===== config.mk =====
export PLATFORM = ihp-sg13g2
export DESIGN_NAME = async_oneway_receiver_flat
export DESIGN_NICKNAME = d
export VERILOG_FILES = /design/src/rtl/async_oneway_receiver_pkg.sv /design/src/rtl/async_oneway_receiver_if.sv /design/src/rtl/async_oneway_receiver_sync_ff.sv /design/src/rtl/async_oneway_receiver.sv /design/src/flat_wrapper.sv
export SDC_FILE = /design/constraint.sdc
export NUM_CORES = 1
export LEC_CHECK = 0
export BUFFER_PORTS_ARGS = -buffer_cell sg13g2_buf_2
export CORE_AREA = 20 20 102 105
export CTS_BUF_LIST = sg13g2_buf_4 sg13g2_buf_8
export CTS_CLUSTER_SIZE = 8
export DETAILED_ROUTE_END_ITERATION = 16
export DIE_AREA = 0 0 122 125
export GPL_ROUTABILITY_DRIVEN = 0
export MAX_ROUTING_LAYER = Metal4
export PLACE_DENSITY_LB_ADDON = 0.08
export SLEW_MARGIN = 20
export SYNTH_ARGS = -nofsm -noshare
export SYNTH_HDL_FRONTEND = slang
export SYNTH_SLANG_ARGS = --single-unit

===== constraint.sdc =====
create_clock -name clk -period 1.22 [get_ports clk]
set_input_delay 0.244 -clock clk [delete_from_list [all_inputs] [get_ports clk]]
set_output_delay 0.244 -clock clk [all_outputs]
set_load 0.005 [all_outputs]

===== src/rtl/async_oneway_receiver_pkg.sv =====
`default_nettype none
// ============================================================================
// Module      : async_oneway_receiver_pkg
// Description : Shared constants, the receiver FSM state type and a small
//               helper function for the one-way REQ/ACK chunk receiver.
// Contents    : c_MESSAGE_SIZE, c_CHUNK_W, c_SYNC_STAGES, c_TIMEOUT defaults;
//               rx_state_t; ceil_div().
// Revision    : 1.0 - initial release
// ============================================================================
package async_oneway_receiver_pkg;

    localparam int c_MESSAGE_SIZE = 16;
    localparam int c_CHUNK_W      = 6;
    localparam int c_SYNC_STAGES  = 2;
    localparam int c_TIMEOUT      = 1024;

    typedef enum logic [0:0] {
        IDLE     = 1'b0,
        WAIT_LOW = 1'b1
    } rx_state_t;

    function automatic int ceil_div(input int a, input int b);
        return (a + b - 1) / b;
    endfunction

endpackage
`default_nettype wire


===== src/rtl/async_oneway_receiver_if.sv =====
`default_nettype none
// ============================================================================
// Module      : async_oneway_receiver_if
// Description : Board-to-board REQ/ACK link plus the reassembled-datagram
//               outputs, bundled for the receiver.
// Signals     : REQ, DIN      - from transmitter (DIN bundled with REQ)
//               ACK           - back to transmitter
//               datagram, valid, frame_err - to the output interface
// Modports    : master - transmitter/consumer side; slave - receiver side.
// Revision    : 1.0 - initial release
// ============================================================================
interface async_oneway_receiver_if
    import async_oneway_receiver_pkg::*;
#(
    parameter int MESSAGE_SIZE = c_MESSAGE_SIZE,
    parameter int CHUNK_W      = c_CHUNK_W
) ();

    logic                    REQ;
    logic [CHUNK_W-1:0]      DIN;
    logic                    ACK;
    logic [MESSAGE_SIZE-1:0] datagram;
    logic                    valid;
    logic                    frame_err;

    modport master (
        output REQ, DIN,
        input  ACK, datagram, valid, frame_err
    );

    modport slave (
        input  REQ, DIN,
        output ACK, datagram, valid, frame_err
    );

endinterface
`default_nettype wire


===== src/rtl/async_oneway_receiver_sync_ff.sv =====
`default_nettype none
// ============================================================================
// Module      : async_oneway_receiver_sync_ff
// Description : Parameterised-depth single-bit synchroniser (sync_ff). Also
//               suitable for the transmitter's ACK input.
// Ports       : clk, rst - clock and synchronous active-high reset
//               d_i       - asynchronous input bit
//               q_o       - synchronised output (last stage)
// Revision    : 1.0 - initial release
// ============================================================================
module async_oneway_receiver_sync_ff #(
    parameter int STAGES = 2
) (
    input  wire logic clk,
    input  wire logic rst,
    input  wire logic d_i,
    output logic      q_o
);

    logic [STAGES-1:0] sync_q;

    always_ff @(posedge clk) begin
        if (rst) begin
            sync_q <= '0;
        end else begin
            sync_q <= {sync_q[STAGES-2:0], d_i};
        end
    end

    assign q_o = sync_q[STAGES-1];

endmodule
`default_nettype wire


===== src/rtl/async_oneway_receiver.sv =====
`default_nettype none
// ============================================================================
// Module      : async_oneway_receiver
// Description : Receiving end of the 4-phase REQ/ACK datagram link.
//               Synchronises REQ, captures one DIN chunk per handshake,
//               reassembles MESSAGE_SIZE bits MSB-chunk-first and pulses
//               valid when a frame completes. A partial frame idle for
//               TIMEOUT cycles is dropped with a frame_err pulse.
// Ports       : clk, rst - clock and synchronous active-high reset
//               bus       - async_oneway_receiver_if.slave
//                           (REQ, DIN in; ACK, datagram, valid, frame_err out)
// Revision    : 1.0 - initial release
// ============================================================================
module async_oneway_receiver
    import async_oneway_receiver_pkg::*;
#(
    parameter int MESSAGE_SIZE = c_MESSAGE_SIZE,
    parameter int CHUNK_W      = c_CHUNK_W,
    parameter int SYNC_STAGES  = c_SYNC_STAGES,
    parameter int TIMEOUT      = c_TIMEOUT
) (
    input  wire logic               clk,
    input  wire logic               rst,
    async_oneway_receiver_if.slave  bus
);

    localparam int NUM_CHUNKS = ceil_div(MESSAGE_SIZE, CHUNK_W);
    localparam int SR_W       = NUM_CHUNKS * CHUNK_W;
    localparam int CNT_W      = (NUM_CHUNKS > 1) ? $clog2(NUM_CHUNKS) : 1;
    localparam int IDLE_W     = $clog2(TIMEOUT + 1);

    logic                    req_s;
    rx_state_t               state_q,    state_d;
    logic                    ack_q,      ack_d;
    logic [SR_W-1:0]         sr_q,       sr_d;
    logic [CNT_W-1:0]        cnt_q,      cnt_d;
    logic [IDLE_W-1:0]       idle_q,     idle_d;
    logic [MESSAGE_SIZE-1:0] datagram_q, datagram_d;
    logic                    valid_q,    valid_d;
    logic                    ferr_q,     ferr_d;
    logic [SR_W-1:0]         sr_next;

    async_oneway_receiver_sync_ff #(
        .STAGES (SYNC_STAGES)
    ) u_req_sync (
        .clk (clk),
        .rst (rst),
        .d_i (bus.REQ),
        .q_o (req_s)
    );

    // Left shift: the oldest chunk ends up in the most significant position.
    assign sr_next = SR_W'({sr_q, bus.DIN});

    always_comb begin
        state_d    = state_q;
        ack_d      = ack_q;
        sr_d       = sr_q;
        cnt_d      = cnt_q;
        idle_d     = idle_q;
        datagram_d = datagram_q;
        valid_d    = 1'b0;
        ferr_d     = 1'b0;

        case (state_q)
            IDLE: begin
                if (req_s) begin
                    // DIN is bundled with REQ, so it is stable once req_s is seen.
                    state_d = WAIT_LOW;
                    ack_d   = 1'b1;
                    sr_d    = sr_next;
                    idle_d  = '0;
                    if (cnt_q == CNT_W'(NUM_CHUNKS - 1)) begin
                        // Pad bits above MESSAGE_SIZE in the first chunk are dropped.
                        datagram_d = sr_next[MESSAGE_SIZE-1:0];
                        valid_d    = 1'b1;
                        cnt_d      = '0;
                    end else begin
                        cnt_d = cnt_q + CNT_W'(1);
                    end
                end else if (cnt_q != '0) begin
                    // Only a started frame can go stale; idle between frames is legal.
                    if (idle_q == IDLE_W'(TIMEOUT - 1)) begin
                        cnt_d  = '0;
                        sr_d   = '0;
                        idle_d = '0;
                        ferr_d = 1'b1;
                    end else begin
                        idle_d = idle_q + IDLE_W'(1);
                    end
                end
            end
            WAIT_LOW: begin
                // A stuck-high REQ simply holds ACK; the idle counter is frozen here.
                if (!req_s) begin
                    state_d = IDLE;
                    ack_d   = 1'b0;
                end
            end
            default: begin
                state_d = IDLE;
                ack_d   = 1'b0;
            end
        endcase
    end

    always_ff @(posedge clk) begin
        if (rst) begin
            state_q    <= IDLE;
            ack_q      <= 1'b0;
            sr_q       <= '0;
            cnt_q      <= '0;
            idle_q     <= '0;
            datagram_q <= '0;
            valid_q    <= 1'b0;
            ferr_q     <= 1'b0;
        end else begin
            state_q    <= state_d;
            ack_q      <= ack_d;
            sr_q       <= sr_d;
            cnt_q      <= cnt_d;
            idle_q     <= idle_d;
            datagram_q <= datagram_d;
            valid_q    <= valid_d;
            ferr_q     <= ferr_d;
        end
    end

    assign bus.ACK       = ack_q;
    assign bus.datagram  = datagram_q;
    assign bus.valid     = valid_q;
    assign bus.frame_err = ferr_q;

endmodule
`default_nettype wire

===== src/flat_wrapper.sv =====
// flat-port wrapper written by rule: the top's interface ports become plain ports
module async_oneway_receiver_flat import async_oneway_receiver_pkg::*;
#(
    parameter int MESSAGE_SIZE = c_MESSAGE_SIZE,
    parameter int CHUNK_W      = c_CHUNK_W,
    parameter int SYNC_STAGES  = c_SYNC_STAGES,
    parameter int TIMEOUT      = c_TIMEOUT
)
  (clk, rst, bus_REQ, bus_DIN, bus_ACK, bus_datagram, bus_valid, bus_frame_err);
  async_oneway_receiver_if #(.MESSAGE_SIZE(MESSAGE_SIZE), .CHUNK_W(CHUNK_W)) bus_i ();
  input  wire logic clk;
  input  wire logic rst;
  input wire logic [$bits(bus_i.REQ)-1:0] bus_REQ;
  input wire logic [$bits(bus_i.DIN)-1:0] bus_DIN;
  output wire logic [$bits(bus_i.ACK)-1:0] bus_ACK;
  output wire logic [$bits(bus_i.datagram)-1:0] bus_datagram;
  output wire logic [$bits(bus_i.valid)-1:0] bus_valid;
  output wire logic [$bits(bus_i.frame_err)-1:0] bus_frame_err;
  assign bus_i.REQ = bus_REQ;
  assign bus_i.DIN = bus_DIN;
  assign bus_ACK = bus_i.ACK;
  assign bus_datagram = bus_i.datagram;
  assign bus_valid = bus_i.valid;
  assign bus_frame_err = bus_i.frame_err;
  async_oneway_receiver #(.MESSAGE_SIZE(MESSAGE_SIZE), .CHUNK_W(CHUNK_W), .SYNC_STAGES(SYNC_STAGES), .TIMEOUT(TIMEOUT)) u_core (.clk(clk), .rst(rst), .bus(bus_i));
endmodule

# [Yosys cells after proc, flatten, opt, wreduce, memory -nomap -nowiden]
# Cells that the tools add are included.
# W data, S select, Z words.
[op_classes] reduce_logical=9 mux=16 n_bitwise=3 addsub=2 n_eq_ne=4
[op_table] op="$mux W11" count=3
[op_table] op="$mux W10" count=3
[op_table] op="$add A11 B1 Y11 const B" count=1
[op_table] op="$eq A11 B10 Y1 const B" count=1
[op_table] op="$mux W2" count=4
[op_table] op="$reduce_and A3 Y1" count=2
[op_table] op="$reduce_bool A2 Y1" count=3
[op_table] op="$mux W1" count=5
[op_table] op="$ne A2 B2 Y1 const B" count=2
[op_table] op="$reduce_and A2 Y1" count=2
[op_table] op="$reduce_or A4 Y1" count=1
[op_table] op="$not A1 Y1" count=3
[op_table] op="$reduce_or A3 Y1" count=1
[op_table] op="$add A2 B1 Y2 const B" count=1
[op_table] op="$eq A2 B2 Y1 const B" count=1
[op_table] op="$pmux W1 S2" count=1
[word_totals] register_bits=45 word_cells=43 in_bits=9 out_inout_bits=19

# [Logic depth before layout (Yosys ltp)]
# Gate-level depths: netlist (run 1).
[logic_depth] ltp_word=4 ltp_mapped=7

# [By module]
# From an unflattened synthesis (run 1), not the netlist that was laid out.
[unflattened] cells_unflattened=209 area_unflattened_um2=3755.8
[modules_own_cells] mod="async_oneway_receiver" area_per_inst_um2=3632.4 seq_area_each_um2=2106.5 cells_each=204 instances=1
[modules_own_cells] mod="async_oneway_receiver_sync_ff" area_per_inst_um2=123.4 seq_area_each_um2=98.0 cells_each=5 instances=1

# [Least setup slack after synthesis (run 1)]
# OpenSTA, ideal clock, no wires.
[synth_path] path_type="register -> register" from="register u_core.idle_q[0]" to="register u_core.sr_q[0]" path_buffers=1 t_required_ns=1.101 t_arrival_ns=0.945 setup_time_ns=0.119 slack_ns=0.156 stages_incl_launch_ff=6 path_cell_list="dfrbpq_1 -> nand3_1 -> or4_1 -> a21o_1 -> buf_4 -> a21o_1"
[synth_between] elab_chain_cells=3
[synth_lines] item="start, declared" line="async_oneway_receiver.sv:37" rtl="logic [IDLE_W-1:0] idle_q, idle_d;"
[synth_lines] item="start signal, assigned" line="async_oneway_receiver.sv:122" rtl="idle_q <= idle_d;"
[synth_lines] item="$eq A11 B10 Y1" line="async_oneway_receiver.sv:83" rtl="if (idle_q == IDLE_W'(TIMEOUT - 1)) begin"
[synth_lines] item="$reduce_bool A2 Y1 (no line)"
[synth_lines] item="$reduce_and A3 Y1 (no line)"
[synth_lines] item="end signal, assigned" line="async_oneway_receiver.sv:120" rtl="sr_q <= sr_d;"
[synth_lines] item="end, declared" line="async_oneway_receiver.sv:35" rtl="logic [SR_W-1:0] sr_q, sr_d;"
# No other way between the ends.
# A chain may end at the register's enable or synchronous reset.

# [Worst setup path in the final report (run 1)]
[layout_path] from="register u_core.idle_q[7]" to="register u_core.sr_q[4]"
# The elaborated chain is that of the path after synthesis.

==> Flow_metrics.wiki, run 1 <==
{| class="wikitable"
! Metric !! Value
|-
| Outcome || finished, final reports clean
|-
| Relative area change from synthesis to final layout || 20.7%
|-
| Fraction of final layout cells with drive strength greater than 1 || 0.138
|-
| Effective utilization at floorplan || 0.579
|-
| Clock buffer count from CTS || 9
|-
| Number of max-fanout violations in the final report || 0
|-
| Cells along the critical path || nand4_1 -> or4_1 -> a21o_1 -> buf_2 -> a21o_1
|-
| Worst Tran Pin Value || 0.252 ns
|-
| Post-synthesis sequential area ratio || 0.588
|-
| Proportion of total power due to net switching || 0.142
|-
| Clock network latency to the later pin of the worst-skew pair || 0.23 ns
|-
| Crit-path max cell delay || 0.24 ns
|-
| Cell Area, Synth || 3750 µm²
|-
| GRT busiest layer || Metal2
|-
| LEAKAGE || 0.136 µW
|-
| Slowest-stage cell, CP || sg13g2_dfrbpq_1
|-
| Horizontal die dimension || 122 µm
|-
| Power Total || 2720 µW
|-
| Setup total negative slack || 0 ns
|-
| Worst-path clk slew || 0.04 ns
|-
| Total setup violations reported at the end of the flow || 0
|-
| Maximum number of pins on one net before global-route repair || 9
|-
| Clock tree from TritonCTS || built
|-
| Area enclosed by the die boundary || 15300 µm²
|-
| Sequential cell area || 2200 µm²
|-
| Part of the cycle the worst path needs || 0.917
|-
| Half-perimeter wire length after detailed placement || 4.76 mm
|-
| Peak ir drop on the vdd network || 4.68 mV
|-
| Antenna-violating nets left || 0
|-
| Worst setup EP type || flip-flop
|-
| Mapped Cells || 212
|-
| GRT Overall Usage || 0.0834
|-
| Chip height || 125 µm
|-
| Count of input and output buffers || 27
|-
| Number of pins exceeding their max-slew limit in the final report || 0
|-
| Post-synth cell types || 29
|-
| Required time worst endpoint || 1.34 ns
|-
| Number of hold-slack violations in the final timing report || 0
|-
| Highest net fanout along the worst path || 7
|-
| Core ar. || 6480 µm²
|-
| Deepest clock path buffer count || 2
|-
| Metal4 global-route usage || 0.00152
|-
| Post-CTS Hold Buffers || 0
|-
| Share of the synthesized area in the top cell type || 0.588
|-
| Metal2 demand-to-capacity share in global routing || 0.151
|-
| Global-route wire length before repair || 10.2 mm
|-
| Number of design-rule violations left by the first detailed-router iteration || 113
|-
| Synth Warn # || 1
|-
| Total number of vias || 1632
|-
| Max-Cap Viols || 0
|-
| Number of diodes added for antenna fixing || 0
|-
| Part of the total power dissipated in the clock network || 0.218
|-
| Count of fill cells added during filler insertion || 335
|-
| Number of detailed-routing iterations run before antenna repair || 4
|-
| Final setup skew || 0.00565 ns
|-
| Via count of the first global-routing pass || 1732
|-
| Clk Tree Root Cell || sg13g2_buf_4
|-
| Period minus WS final || 1.12 ns
|-
| Kind of start point of the critical path || flip-flop
|-
| Clock tree sinks || 45
|-
| Row cnt || 21
|-
| Category of the critical setup timing path || flip-flop to flip-flop
|-
| Maximum clock frequency || 0.894 GHz
|-
| Share of power burned in registers || 0.748
|-
| Metal2 layer wirelength in the final routing || 3.26 mm
|-
| Most area-hungry cell type in the Yosys netlist || sg13g2_dfrbpq_1
|-
| Top cell by count, worst path || sg13g2_a21o_1
|-
| Metal3 wire len || 2.63 mm
|-
| Io pins || 28
|-
| Initial antenna violation count || 0
|-
| Grt total ovfl || 0
|-
| Number of levels in the clock H-tree || 3
|-
| Detail Route Metal4 WL || 177 µm
|-
| Final-stage net count || 313
|-
| Classification of the worst-slack hold path || input port to flip-flop
|-
| Tapcell count || 0
|-
| Mean cell area of the mapped netlist || 17.7 µm²
|-
| RSZ-0062 raised after global routing || no
|-
| Vias/cell || 5.35
|-
| Overall routed net length || 6.07 mm
|-
| GR Layer Usage Metal3 || 0.0949
|-
| Critical path data arrival time || 1.23 ns
|-
| Net Sw Power || 387 µW
|-
| Number of DRC violations after detailed routing || 0
|-
| Int Pwr || 2330 µW
|-
| PwrDens || 601 nW/µm²
|-
| Avg WL per Cell || 19.9 µm
|-
| Flip-flop and latch count after synthesis || 45
|-
| Cell types occupying the most area after synthesis || sg13g2_dfrbpq_1 (59%), sg13g2_nand2_1 (8.3%), sg13g2_a21oi_1 (4.8%)
|-
| Combinational power share || 0.033
|-
| Multi-input gate area || 1420 µm²
|-
| Slew Limit Headroom || 0.900
|}
flip-flops by register name, indices dropped and copies added (netlist names):
signal / flops
u_core.sr_q: 10
u_core.cnt_q: 2
u_core.bus.ACK: 1
u_core.idle_q: 11
u_core.bus.valid: 1
u_core.bus.frame_err: 1
u_core.bus.datagram: 16
u_core.state_q: 1
u_core.u_req_sync.sync_q: 2
power by group through the flow:
stage / combinational, µW / clock, µW / sequential (µW)
after floorplan: 63.5 / 0 / 2060
after global placement: 87.6 / 0 / 2060
after detailed placement: 88.5 / 0 / 2060
after CTS: 88.8 / 620 / 2030
after global routing: 104 / 675 / 2030
final: 91.0 / 594 / 2040
worst paths after layout:
path,from,slack (ns),end,cells after the start
setup / recovery,u_core.idle_q[7],0.10,u_core.sr_q[4],5
hold / removal,bus_REQ,0.17,u_core.u_req_sync.sync_q[0],2
hold reg to reg,u_core.u_req_sync.sync_q[0],0.26,u_core.u_req_sync.sync_q[1],1
setup reg to reg,u_core.idle_q[7],0.10,u_core.sr_q[4],5
kinds of logic (layout without fill, tap and decap cells):
group           after synthesis  count (layout)  synth area share
flops                        45              45             0.588
buf+inv                      15              64            0.0300
xor+xnor                      1               1           0.00387
mux                           3               3            0.0145
compound gates               42              42             0.116
simple gates                105             105             0.245
other cells                   1              45           0.00194
through the flow:
stage | util | cell area [µm²] | worst slack (ns) | cells | hold WS, ns
after CTS | 0.697 | 4520 | 0.0277 | 304 | 0.156
after detailed placement | 0.675 | 4370 | 0.0414 | 292 | 0.249
after floorplan | - | 4070 | 0.156 | 256 | 0.246
final | 0.698 | 4520 | 0.101 | 305 | 0.168
after global placement | 0.675 | 4370 | 0.0849 | 292 | 0.248
after global routing | 0.698 | 4520 | 0.0261 | 305 | 0.144
critical path, delay by kind of cell, from the launching register on:
family,cells,cell delay (ns)
compound gates,2,0.28
buf+inv,1,0.12
flops,1,0.24
simple gates,2,0.38
timing repair:
| item | CTS | global route |
|---|---|---|
| setup endpoints to repair | 0 | 7 |
| setup buffers | 0 | 1 |
| resized for setup | 0 | 0 |
cells in the mapped netlist, drive strengths merged:
library cell   n
nand4          5
a21oi         20
and2          13
nor2          10
xnor2          1
nor4           4
buf           10
dfrbpq        45
nor2b          5
a22oi          5
and3           1
or2            4
nand2         43
inv            5
a21o          11
tiehi          1
a221oi         1
nand3          6
nand2b         6
nand3b         2
nor3           5
mux2           3
o21ai          5
or4            1
cell type report:
| type | count | area share |
|---|---|---|
| Timing Repair Buffer | 47 | 0.0870 |
| Clock buffer | 9 | 0.0289 |
| Inverter | 5 | 0.00602 |
| Multi-Input combinational cell | 151 | 0.315 |
| Clock inverter | 3 | 0.00361 |
| Sequential cell | 45 | 0.487 |
| Tie cell | 45 | 0.0722 |
layout by cell type (no fill, tap or decap), drive strengths merged, types with 4 or more instances in the layout:
cell    instances
a21o           11
a21oi          20
a22oi           5
and2           13
buf            56
dfrbpq         45
inv             8
nand2          43
nand2b          6
nand3           6
nand4           5
nor2           10
nor2b           5
nor3            5
nor4            4
o21ai           5
or2             4
tiehi          45
per-layer routing:
layer | up-vias | part of all wire
Metal5 | - | 0
Metal4 | 0 | 0.029
Metal3 | 32 | 0.43
Metal2 | 707 | 0.54
Metal1 | 893 | -
(Power assumes the default switching activity.)
==> run 2, diff against run 1 <==
- CORE_AREA: 20 20 102 105 -> 20 20 101 104
- DIE_AREA: 0 0 122 125 -> 0 0 121 124
- clock period: 1.22 -> 1.3 ns (I/O delays scaled with it)
==> Flow_metrics.wiki, run 2 (synthesis results as in run 1) <==
{| class="wikitable"
! Metric !! Value
|-
| Initial antenna violation count || 0 (unchanged)
|-
| Kind of start point of the critical path || flip-flop
|-
| Setup total negative slack || 0 ns (unchanged)
|-
| Io pins || 28 (unchanged)
|-
| Horizontal die dimension || 121 µm (-0.82%)
|-
| Count of input and output buffers || 27 (unchanged)
|-
| Worst Tran Pin Value || 0.251 ns (-0.000386 ns)
|-
| Global-route wire length before repair || 9.94 mm (-2.4%)
|-
| Metal4 global-route usage || 0.00309 (+0.00157)
|-
| Total number of vias || 1618 (-0.86%)
|-
| Total setup violations reported at the end of the flow || 0 (unchanged)
|-
| Leading cell types in the layout, fill and taps excluded || sg13g2_tiehi (45), sg13g2_dfrbpq_1 (44), sg13g2_nand2_1 (43)
|-
| Multi-input gate area || 1420 µm² (unchanged)
|-
| Cells along the critical path || nand4_1 -> or4_1 -> a21o_1 -> buf_1 -> a21o_1
|-
| Final-stage net count || 311 (-0.64%)
|-
| Category of cells accounting for the largest share of critical-path delay || simple AND/OR/NAND/NOR gates
|-
| Placed Cells || 289 (-1.0%)
|-
| Power Total || 2550 µW (-6.3%)
|-
| Post-CTS Hold Buffers || 0 (unchanged)
|-
| Outcome || finished, final reports clean
|-
| Metal2 demand-to-capacity share in global routing || 0.147 (-0.00366)
|-
| Vias/cell || 5.34 (-0.20%)
|-
| Number of DRC violations after detailed routing || 0 (unchanged)
|-
| Max-Cap Viols || 0 (unchanged)
|-
| Number of diodes added for antenna fixing || 0 (unchanged)
|-
| Worst setup EP type || flip-flop
|-
| Chip height || 124 µm (-0.80%)
|-
| Leading cell type in the layout, fill and taps excluded || sg13g2_tiehi
|-
| Crit-path max cell delay || 0.24 ns (about the same)
|-
| Deepest clock path buffer count || 2 (unchanged)
|-
| Half-perimeter wire length after detailed placement || 4.86 mm (+2.1%)
|-
| Number of pins exceeding their max-slew limit in the final report || 0 (unchanged)
|-
| Maximum number of pins on one net before global-route repair || 9 (unchanged)
|-
| Slew Limit Headroom || 0.900 (about the same)
|-
| Non-filler cells in the finished layout || 303 (-0.66%)
|-
| Via count of the first global-routing pass || 1705 (-1.6%)
|-
| Clk Tree Root Cell || sg13g2_buf_4
|-
| Overall routed net length || 6.08 mm (+0.26%)
|-
| Slowest-stage cell, CP || sg13g2_dfrbpq_1
|-
| Highest net fanout along the worst path || 7 (unchanged)
|-
| Clock tree sinks || 45 (unchanged)
|-
| Peak ir drop on the vdd network || 7.29 mV (+56%)
|-
| Number of max-fanout violations in the final report || 0 (unchanged)
|-
| Number of design-rule violations left by the first detailed-router iteration || 134 (+19%)
|-
| Clock tree from TritonCTS || built
|-
| Required time worst endpoint || 1.41 ns (+0.07 ns)
|-
| Buf+Inv Stages, Crit Path || 1 (unchanged)
|-
| Number of hold-slack violations in the final timing report || 0 (unchanged)
|-
| GRT Overall Usage || 0.0823 (-0.00109)
|-
| PwrDens || 566 nW/µm² (-5.9%)
|-
| Effective utilization at floorplan || 0.586 (+0.00689)
|-
| Number of detailed-routing iterations run before antenna repair || 4 (unchanged)
|-
| Final setup skew || 0.00658 ns (+0.000936 ns)
|-
| GRT busiest layer || Metal2
|-
| Part of the cycle the worst path needs || 0.934 (+0.0172)
|-
| Critical path data arrival time || 1.32 ns (+0.09 ns)
|-
| Count of fill cells added during filler insertion || 332 (-0.90%)
|-
| Worst-path clk slew || 0.04 ns (about the same)
|-
| Max FFs per register || 16 (unchanged)
|-
| LEAKAGE || 0.133 µW (-2.5%)
|-
| Clock buffer count from CTS || 9 (unchanged)
|-
| Antenna-violating nets left || 0 (unchanged)
|-
| Utilization after layout || 0.704 (+0.00576)
|-
| Sequential cell area || 2210 µm² (about the same)
|-
| Row cnt || 21 (unchanged)
|-
| Tapcell count || 0 (unchanged)
|-
| Area enclosed by the die boundary || 15000 µm² (-1.6%)
|-
| Category of the critical setup timing path || flip-flop to flip-flop
|-
| Fraction of final layout cells with drive strength greater than 1 || 0.135 (-0.00239)
|-
| Avg WL per Cell || 20.1 µm (+0.93%)
|-
| Classification of the worst-slack hold path || input port to flip-flop
|-
| Core ar. || 6400 µm² (-1.2%)
|-
| GR Layer Usage Metal3 || 0.0937 (-0.00126)
|-
| Relative area change from synthesis to final layout || 20.2%
|-
| Top cell by count, worst path || sg13g2_a21o_1
|-
| Number of levels in the clock H-tree || 3 (unchanged)
|-
| Maximum clock frequency || 0.823 GHz (-7.9%)
|-
| Grt total ovfl || 0 (unchanged)
|-
| Clock network latency to the later pin of the worst-skew pair || 0.22 ns (about the same)
|-
| Period minus WS final || 1.21 ns (+0.0957 ns)
|}
[run 2: routing by layer]
layer	up-vias	part of all wire	wire length (µm)
Metal2	688	0.52	3150
Metal5	-	0	0
Metal1	892	-	-
Metal3	38	0.44	2690
Metal4	0	0.039	236
[run 2: final timing paths]
check                           slack (ns)                     endpoint                         from  depth (start not counted)
worst min register to register        0.27  u_core.u_req_sync.sync_q[1]  u_core.u_req_sync.sync_q[0]                          1
worst max register to register        0.09               u_core.sr_q[9]             u_core.idle_q[7]                          5
worst min-delay path                  0.19  u_core.u_req_sync.sync_q[0]                      bus_REQ                          2
worst max-delay path                  0.09               u_core.sr_q[9]             u_core.idle_q[7]                          5
[run 2: what timing repair did]
action,in CTS,in global routing
gates resized for setup,0,1
setup endpoints to repair,0,7
hold endpoints to repair,0,0
setup buffers,0,2
[run 2: cell type report]
class | instances | share of cell area
Clock buffer | 9 | 0.0290
Clock inverter | 3 | 0.00362
Inverter | 5 | 0.00604
Multi-Input combinational cell | 151 | 0.316
Sequential cell | 45 | 0.490
Tie cell | 45 | 0.0725
Timing Repair Buffer | 45 | 0.0833
[run 2: report_power, final]
part           switching [µW]  internal [µW]
sequential               13.0           1900
clock                     293            261
combinational            53.8           29.9
total                     360           2190
[run 2: worst reg2reg max path, delay by kind of cell, from the launching register on]
kind	cells	stage delay (ns)
AO/OA/AOI/OAI	2	0.30
buffers and inverters	1	0.14
flip-flops	1	0.24
AND/OR/NAND/NOR	2	0.43
[run 2: metrics by stage]
step / hold WS (ns) / cell area [µm²] / setup WS [ns]
6_report: 0.186 / 4510 / 0.0856
5_1_grt: 0.169 / 4510 / -0.00892
4_1_cts: 0.178 / 4490 / 0.0345
3_5_place_dp: 0.256 / 4340 / 0.0489
3_3_place_gp: 0.248 / 4340 / 0.115
2_1_floorplan: 0.246 / 4070 / 0.236
==> run 3, diff against run 2 <==
- GPL_TIMING_DRIVEN: default -> 0
==> Flow_metrics.wiki, run 3 (synthesis results as in run 1) <==
{| class="wikitable"
! Metric !! Value
|-
| Peak ir drop on the vdd network || 8.38 mV (+15%)
|-
| Clock buffer count from CTS || 9 (unchanged)
|-
| Overall routed net length || 6.43 mm (+5.7%)
|-
| Number of DRC violations after detailed routing || 0 (unchanged)
|-
| Maximum number of pins on one net before global-route repair || 9 (unchanged)
|-
| Classification of the worst-slack hold path || input port to flip-flop
|-
| R2R Path Start || u_core.idle_q[5]
|-
| Number of max-fanout violations in the final report || 0 (unchanged)
|-
| Tapcell count || 0 (unchanged)
|-
| Effective utilization at floorplan || 0.586 (unchanged)
|-
| Number of levels in the clock H-tree || 3 (unchanged)
|-
| Part of the cycle the worst path needs || 0.923 (-0.0112)
|-
| Count of input and output buffers || 27 (unchanged)
|-
| Max-Cap Viols || 0 (unchanged)
|-
| GRT Overall Usage || 0.0872 (+0.00492)
|-
| Cell depth of the worst min-delay path || 2 (unchanged)
|-
| Clock network latency to the later pin of the worst-skew pair || 0.23 ns (about the same)
|-
| RSZ-0062 raised after global routing || no
|-
| Kind of start point of the critical path || flip-flop
|-
| Slack of the worst reg-to-reg path || 0.10 ns (about the same)
|-
| Area enclosed by the die boundary || 15000 µm² (unchanged)
|-
| Number of detailed-routing iterations run before antenna repair || 4 (unchanged)
|-
| Fraction of final layout cells with drive strength greater than 1 || 0.166 (+0.0308)
|-
| Avg WL per Cell || 20.9 µm (+4.3%)
|-
| Maximum clock frequency || 0.834 GHz (+1.2%)
|-
| Via count of the first global-routing pass || 1719 (+0.82%)
|-
| Fin Hold WS || 0.187 ns (+0.00110 ns)
|-
| Number of design-rule violations left by the first detailed-router iteration || 95 (-29%)
|-
| Number of hold-slack violations in the final timing report || 0 (unchanged)
|-
| Global-route wire length before repair || 10.3 mm (+3.8%)
|-
| Half-perimeter wire length after detailed placement || 4.84 mm (-0.39%)
|-
| Critical path data arrival time || 1.32 ns (about the same)
|-
| Category of the critical setup timing path || flip-flop to flip-flop
|-
| Final setup skew || 0.00478 ns (-0.00181 ns)
|-
| Cells along the critical path || nand4_1 -> or4_1 -> a21o_1 -> buf_4 -> buf_2 -> a21o_1
|-
| Io pins || 28 (unchanged)
|-
| Horizontal die dimension || 121 µm (unchanged)
|-
| Hold Crit Endpoint || u_core.u_req_sync.sync_q[0]
|-
| Final-stage net count || 315 (+1.3%)
|-
| Grt total ovfl || 0 (unchanged)
|-
| Power Total || 2560 µW (+0.29%)
|-
| Max FFs per register || 16 (unchanged)
|-
| Vias/cell || 5.57 (+4.4%)
|-
| LEAKAGE || 0.131 µW (-0.96%)
|-
| Reg2Reg Depth || 6 (+1)
|-
| Top cell by count, worst path || sg13g2_a21o_1
|-
| Number of pins exceeding their max-slew limit in the final report || 0 (unchanged)
|-
| Clock tree sinks || 45 (unchanged)
|-
| Row cnt || 21 (unchanged)
|-
| Total number of vias || 1711 (+5.7%)
|-
| Chip height || 124 µm (unchanged)
|-
| Required time worst endpoint || 1.42 ns (about the same)
|-
| Clock tree from TritonCTS || built
|-
| Outcome || finished, final reports clean
|-
| Leading cell types in the layout, fill and taps excluded || sg13g2_dfrbpq_1 (45), sg13g2_tiehi (45), sg13g2_nand2_1 (43)
|-
| Number of diodes added for antenna fixing || 0 (unchanged)
|-
| Startpoint of the worst hold path || bus_REQ
|-
| Slowest-stage cell, CP || sg13g2_dfrbpq_1
|-
| Antenna-violating nets left || 0 (unchanged)
|-
| Buf+Inv Stages, Crit Path || 2 (+1)
|-
| Worst setup EP type || flip-flop
|-
| Total setup violations reported at the end of the flow || 0 (unchanged)
|-
| Deepest clock path buffer count || 2 (unchanged)
|-
| Slew Limit Headroom || 0.892 (-0.00754)
|-
| Period minus WS final || 1.20 ns (-0.0146 ns)
|-
| Worst-path clk slew || 0.04 ns (about the same)
|-
| Count of fill cells added during filler insertion || 317 (-4.5%)
|-
| Relative area change from synthesis to final layout || 21.9%
|-
| Clk Tree Root Cell || sg13g2_buf_4
|-
| Highest net fanout along the worst path || 8 (+1)
|-
| Crit-path max cell delay || 0.25 ns (about the same)
|-
| Core ar. || 6400 µm² (unchanged)
|-
| PwrDens || 560 nW/µm² (-1.1%)
|-
| R2R Path End || u_core.sr_q[6]
|-
| Worst Tran Pin Value || 0.270 ns (+0.0189 ns)
|-
| Category of cells accounting for the largest share of critical-path delay || simple AND/OR/NAND/NOR gates
|-
| Initial antenna violation count || 0 (unchanged)
|}
run 3: worst max path at each step:
stage,startpoint,to,cells past startpoint
finish,u_core.idle_q[5],u_core.sr_q[6],6
global route,u_core.u_req_sync.sync_q[1],u_core.sr_q[7],8
CTS,u_core.u_req_sync.sync_q[1],u_core.bus.datagram[4],9
detailed placement,u_core.u_req_sync.sync_q[1],u_core.bus.datagram[9],8
global placement,rst,u_core.sr_q[4],6
floorplan,u_core.idle_q[0],u_core.sr_q[0],5
run 3: metal layers:
| layer | GRT usage | share of wire | wire length [µm] |
|---|---|---|---|
| Metal2 | 0.159 | 0.52 | 3350 |
| Metal3 | 0.0993 | 0.43 | 2790 |
| Metal4 | 0 | 0.046 | 299 |
| Metal5 | - | 0 | 0 |
run 3: cell type report:
| class | count | area (µm²) | share of cell area |
|---|---|---|---|
| flip-flops and latches | 45 | 2200 | 0.483 |
| clock buffers | 9 | 131 | 0.0286 |
| plain buffers | 9 | 83.5 | 0.0183 |
| repair buffers | 40 | 348 | 0.0763 |
| clock inverters | 3 | 16.3 | 0.00357 |
| inverters | 5 | 27.2 | 0.00596 |
| tie cells | 45 | 327 | 0.0715 |
| multi-input cells | 151 | 1430 | 0.313 |
run 3: repair_timing:
action | in CTS | in global routing
setup endpoints to repair | 18 | 18
resized for setup | 3 | 5
hold buffers | 0 | 0
setup buffers | 2 | 3
pin swaps | 2 | 1
run 3: where the power goes:
group / internal (µW) / total, µW / switching [µW]
Sequential: 1900 / 1910 / 12.4
Clock: 261 / 553 / 291
Combinational: 35.2 / 93.9 / 58.6
run 3: metrics by stage:
step	setup TNS [ns]	std cells	utilization	setup slack [ns]	area, µm²
3_5_place_dp	-1.69	291	0.683	-0.130	4370
5_1_grt	0	307	0.714	0.000172	4570
6_report	0	307	0.714	0.100	4570
4_1_cts	0	305	0.709	0.00515	4540
3_3_place_gp	0	283	0.674	0.104	4310
2_1_floorplan	0	256	-	0.236	4070
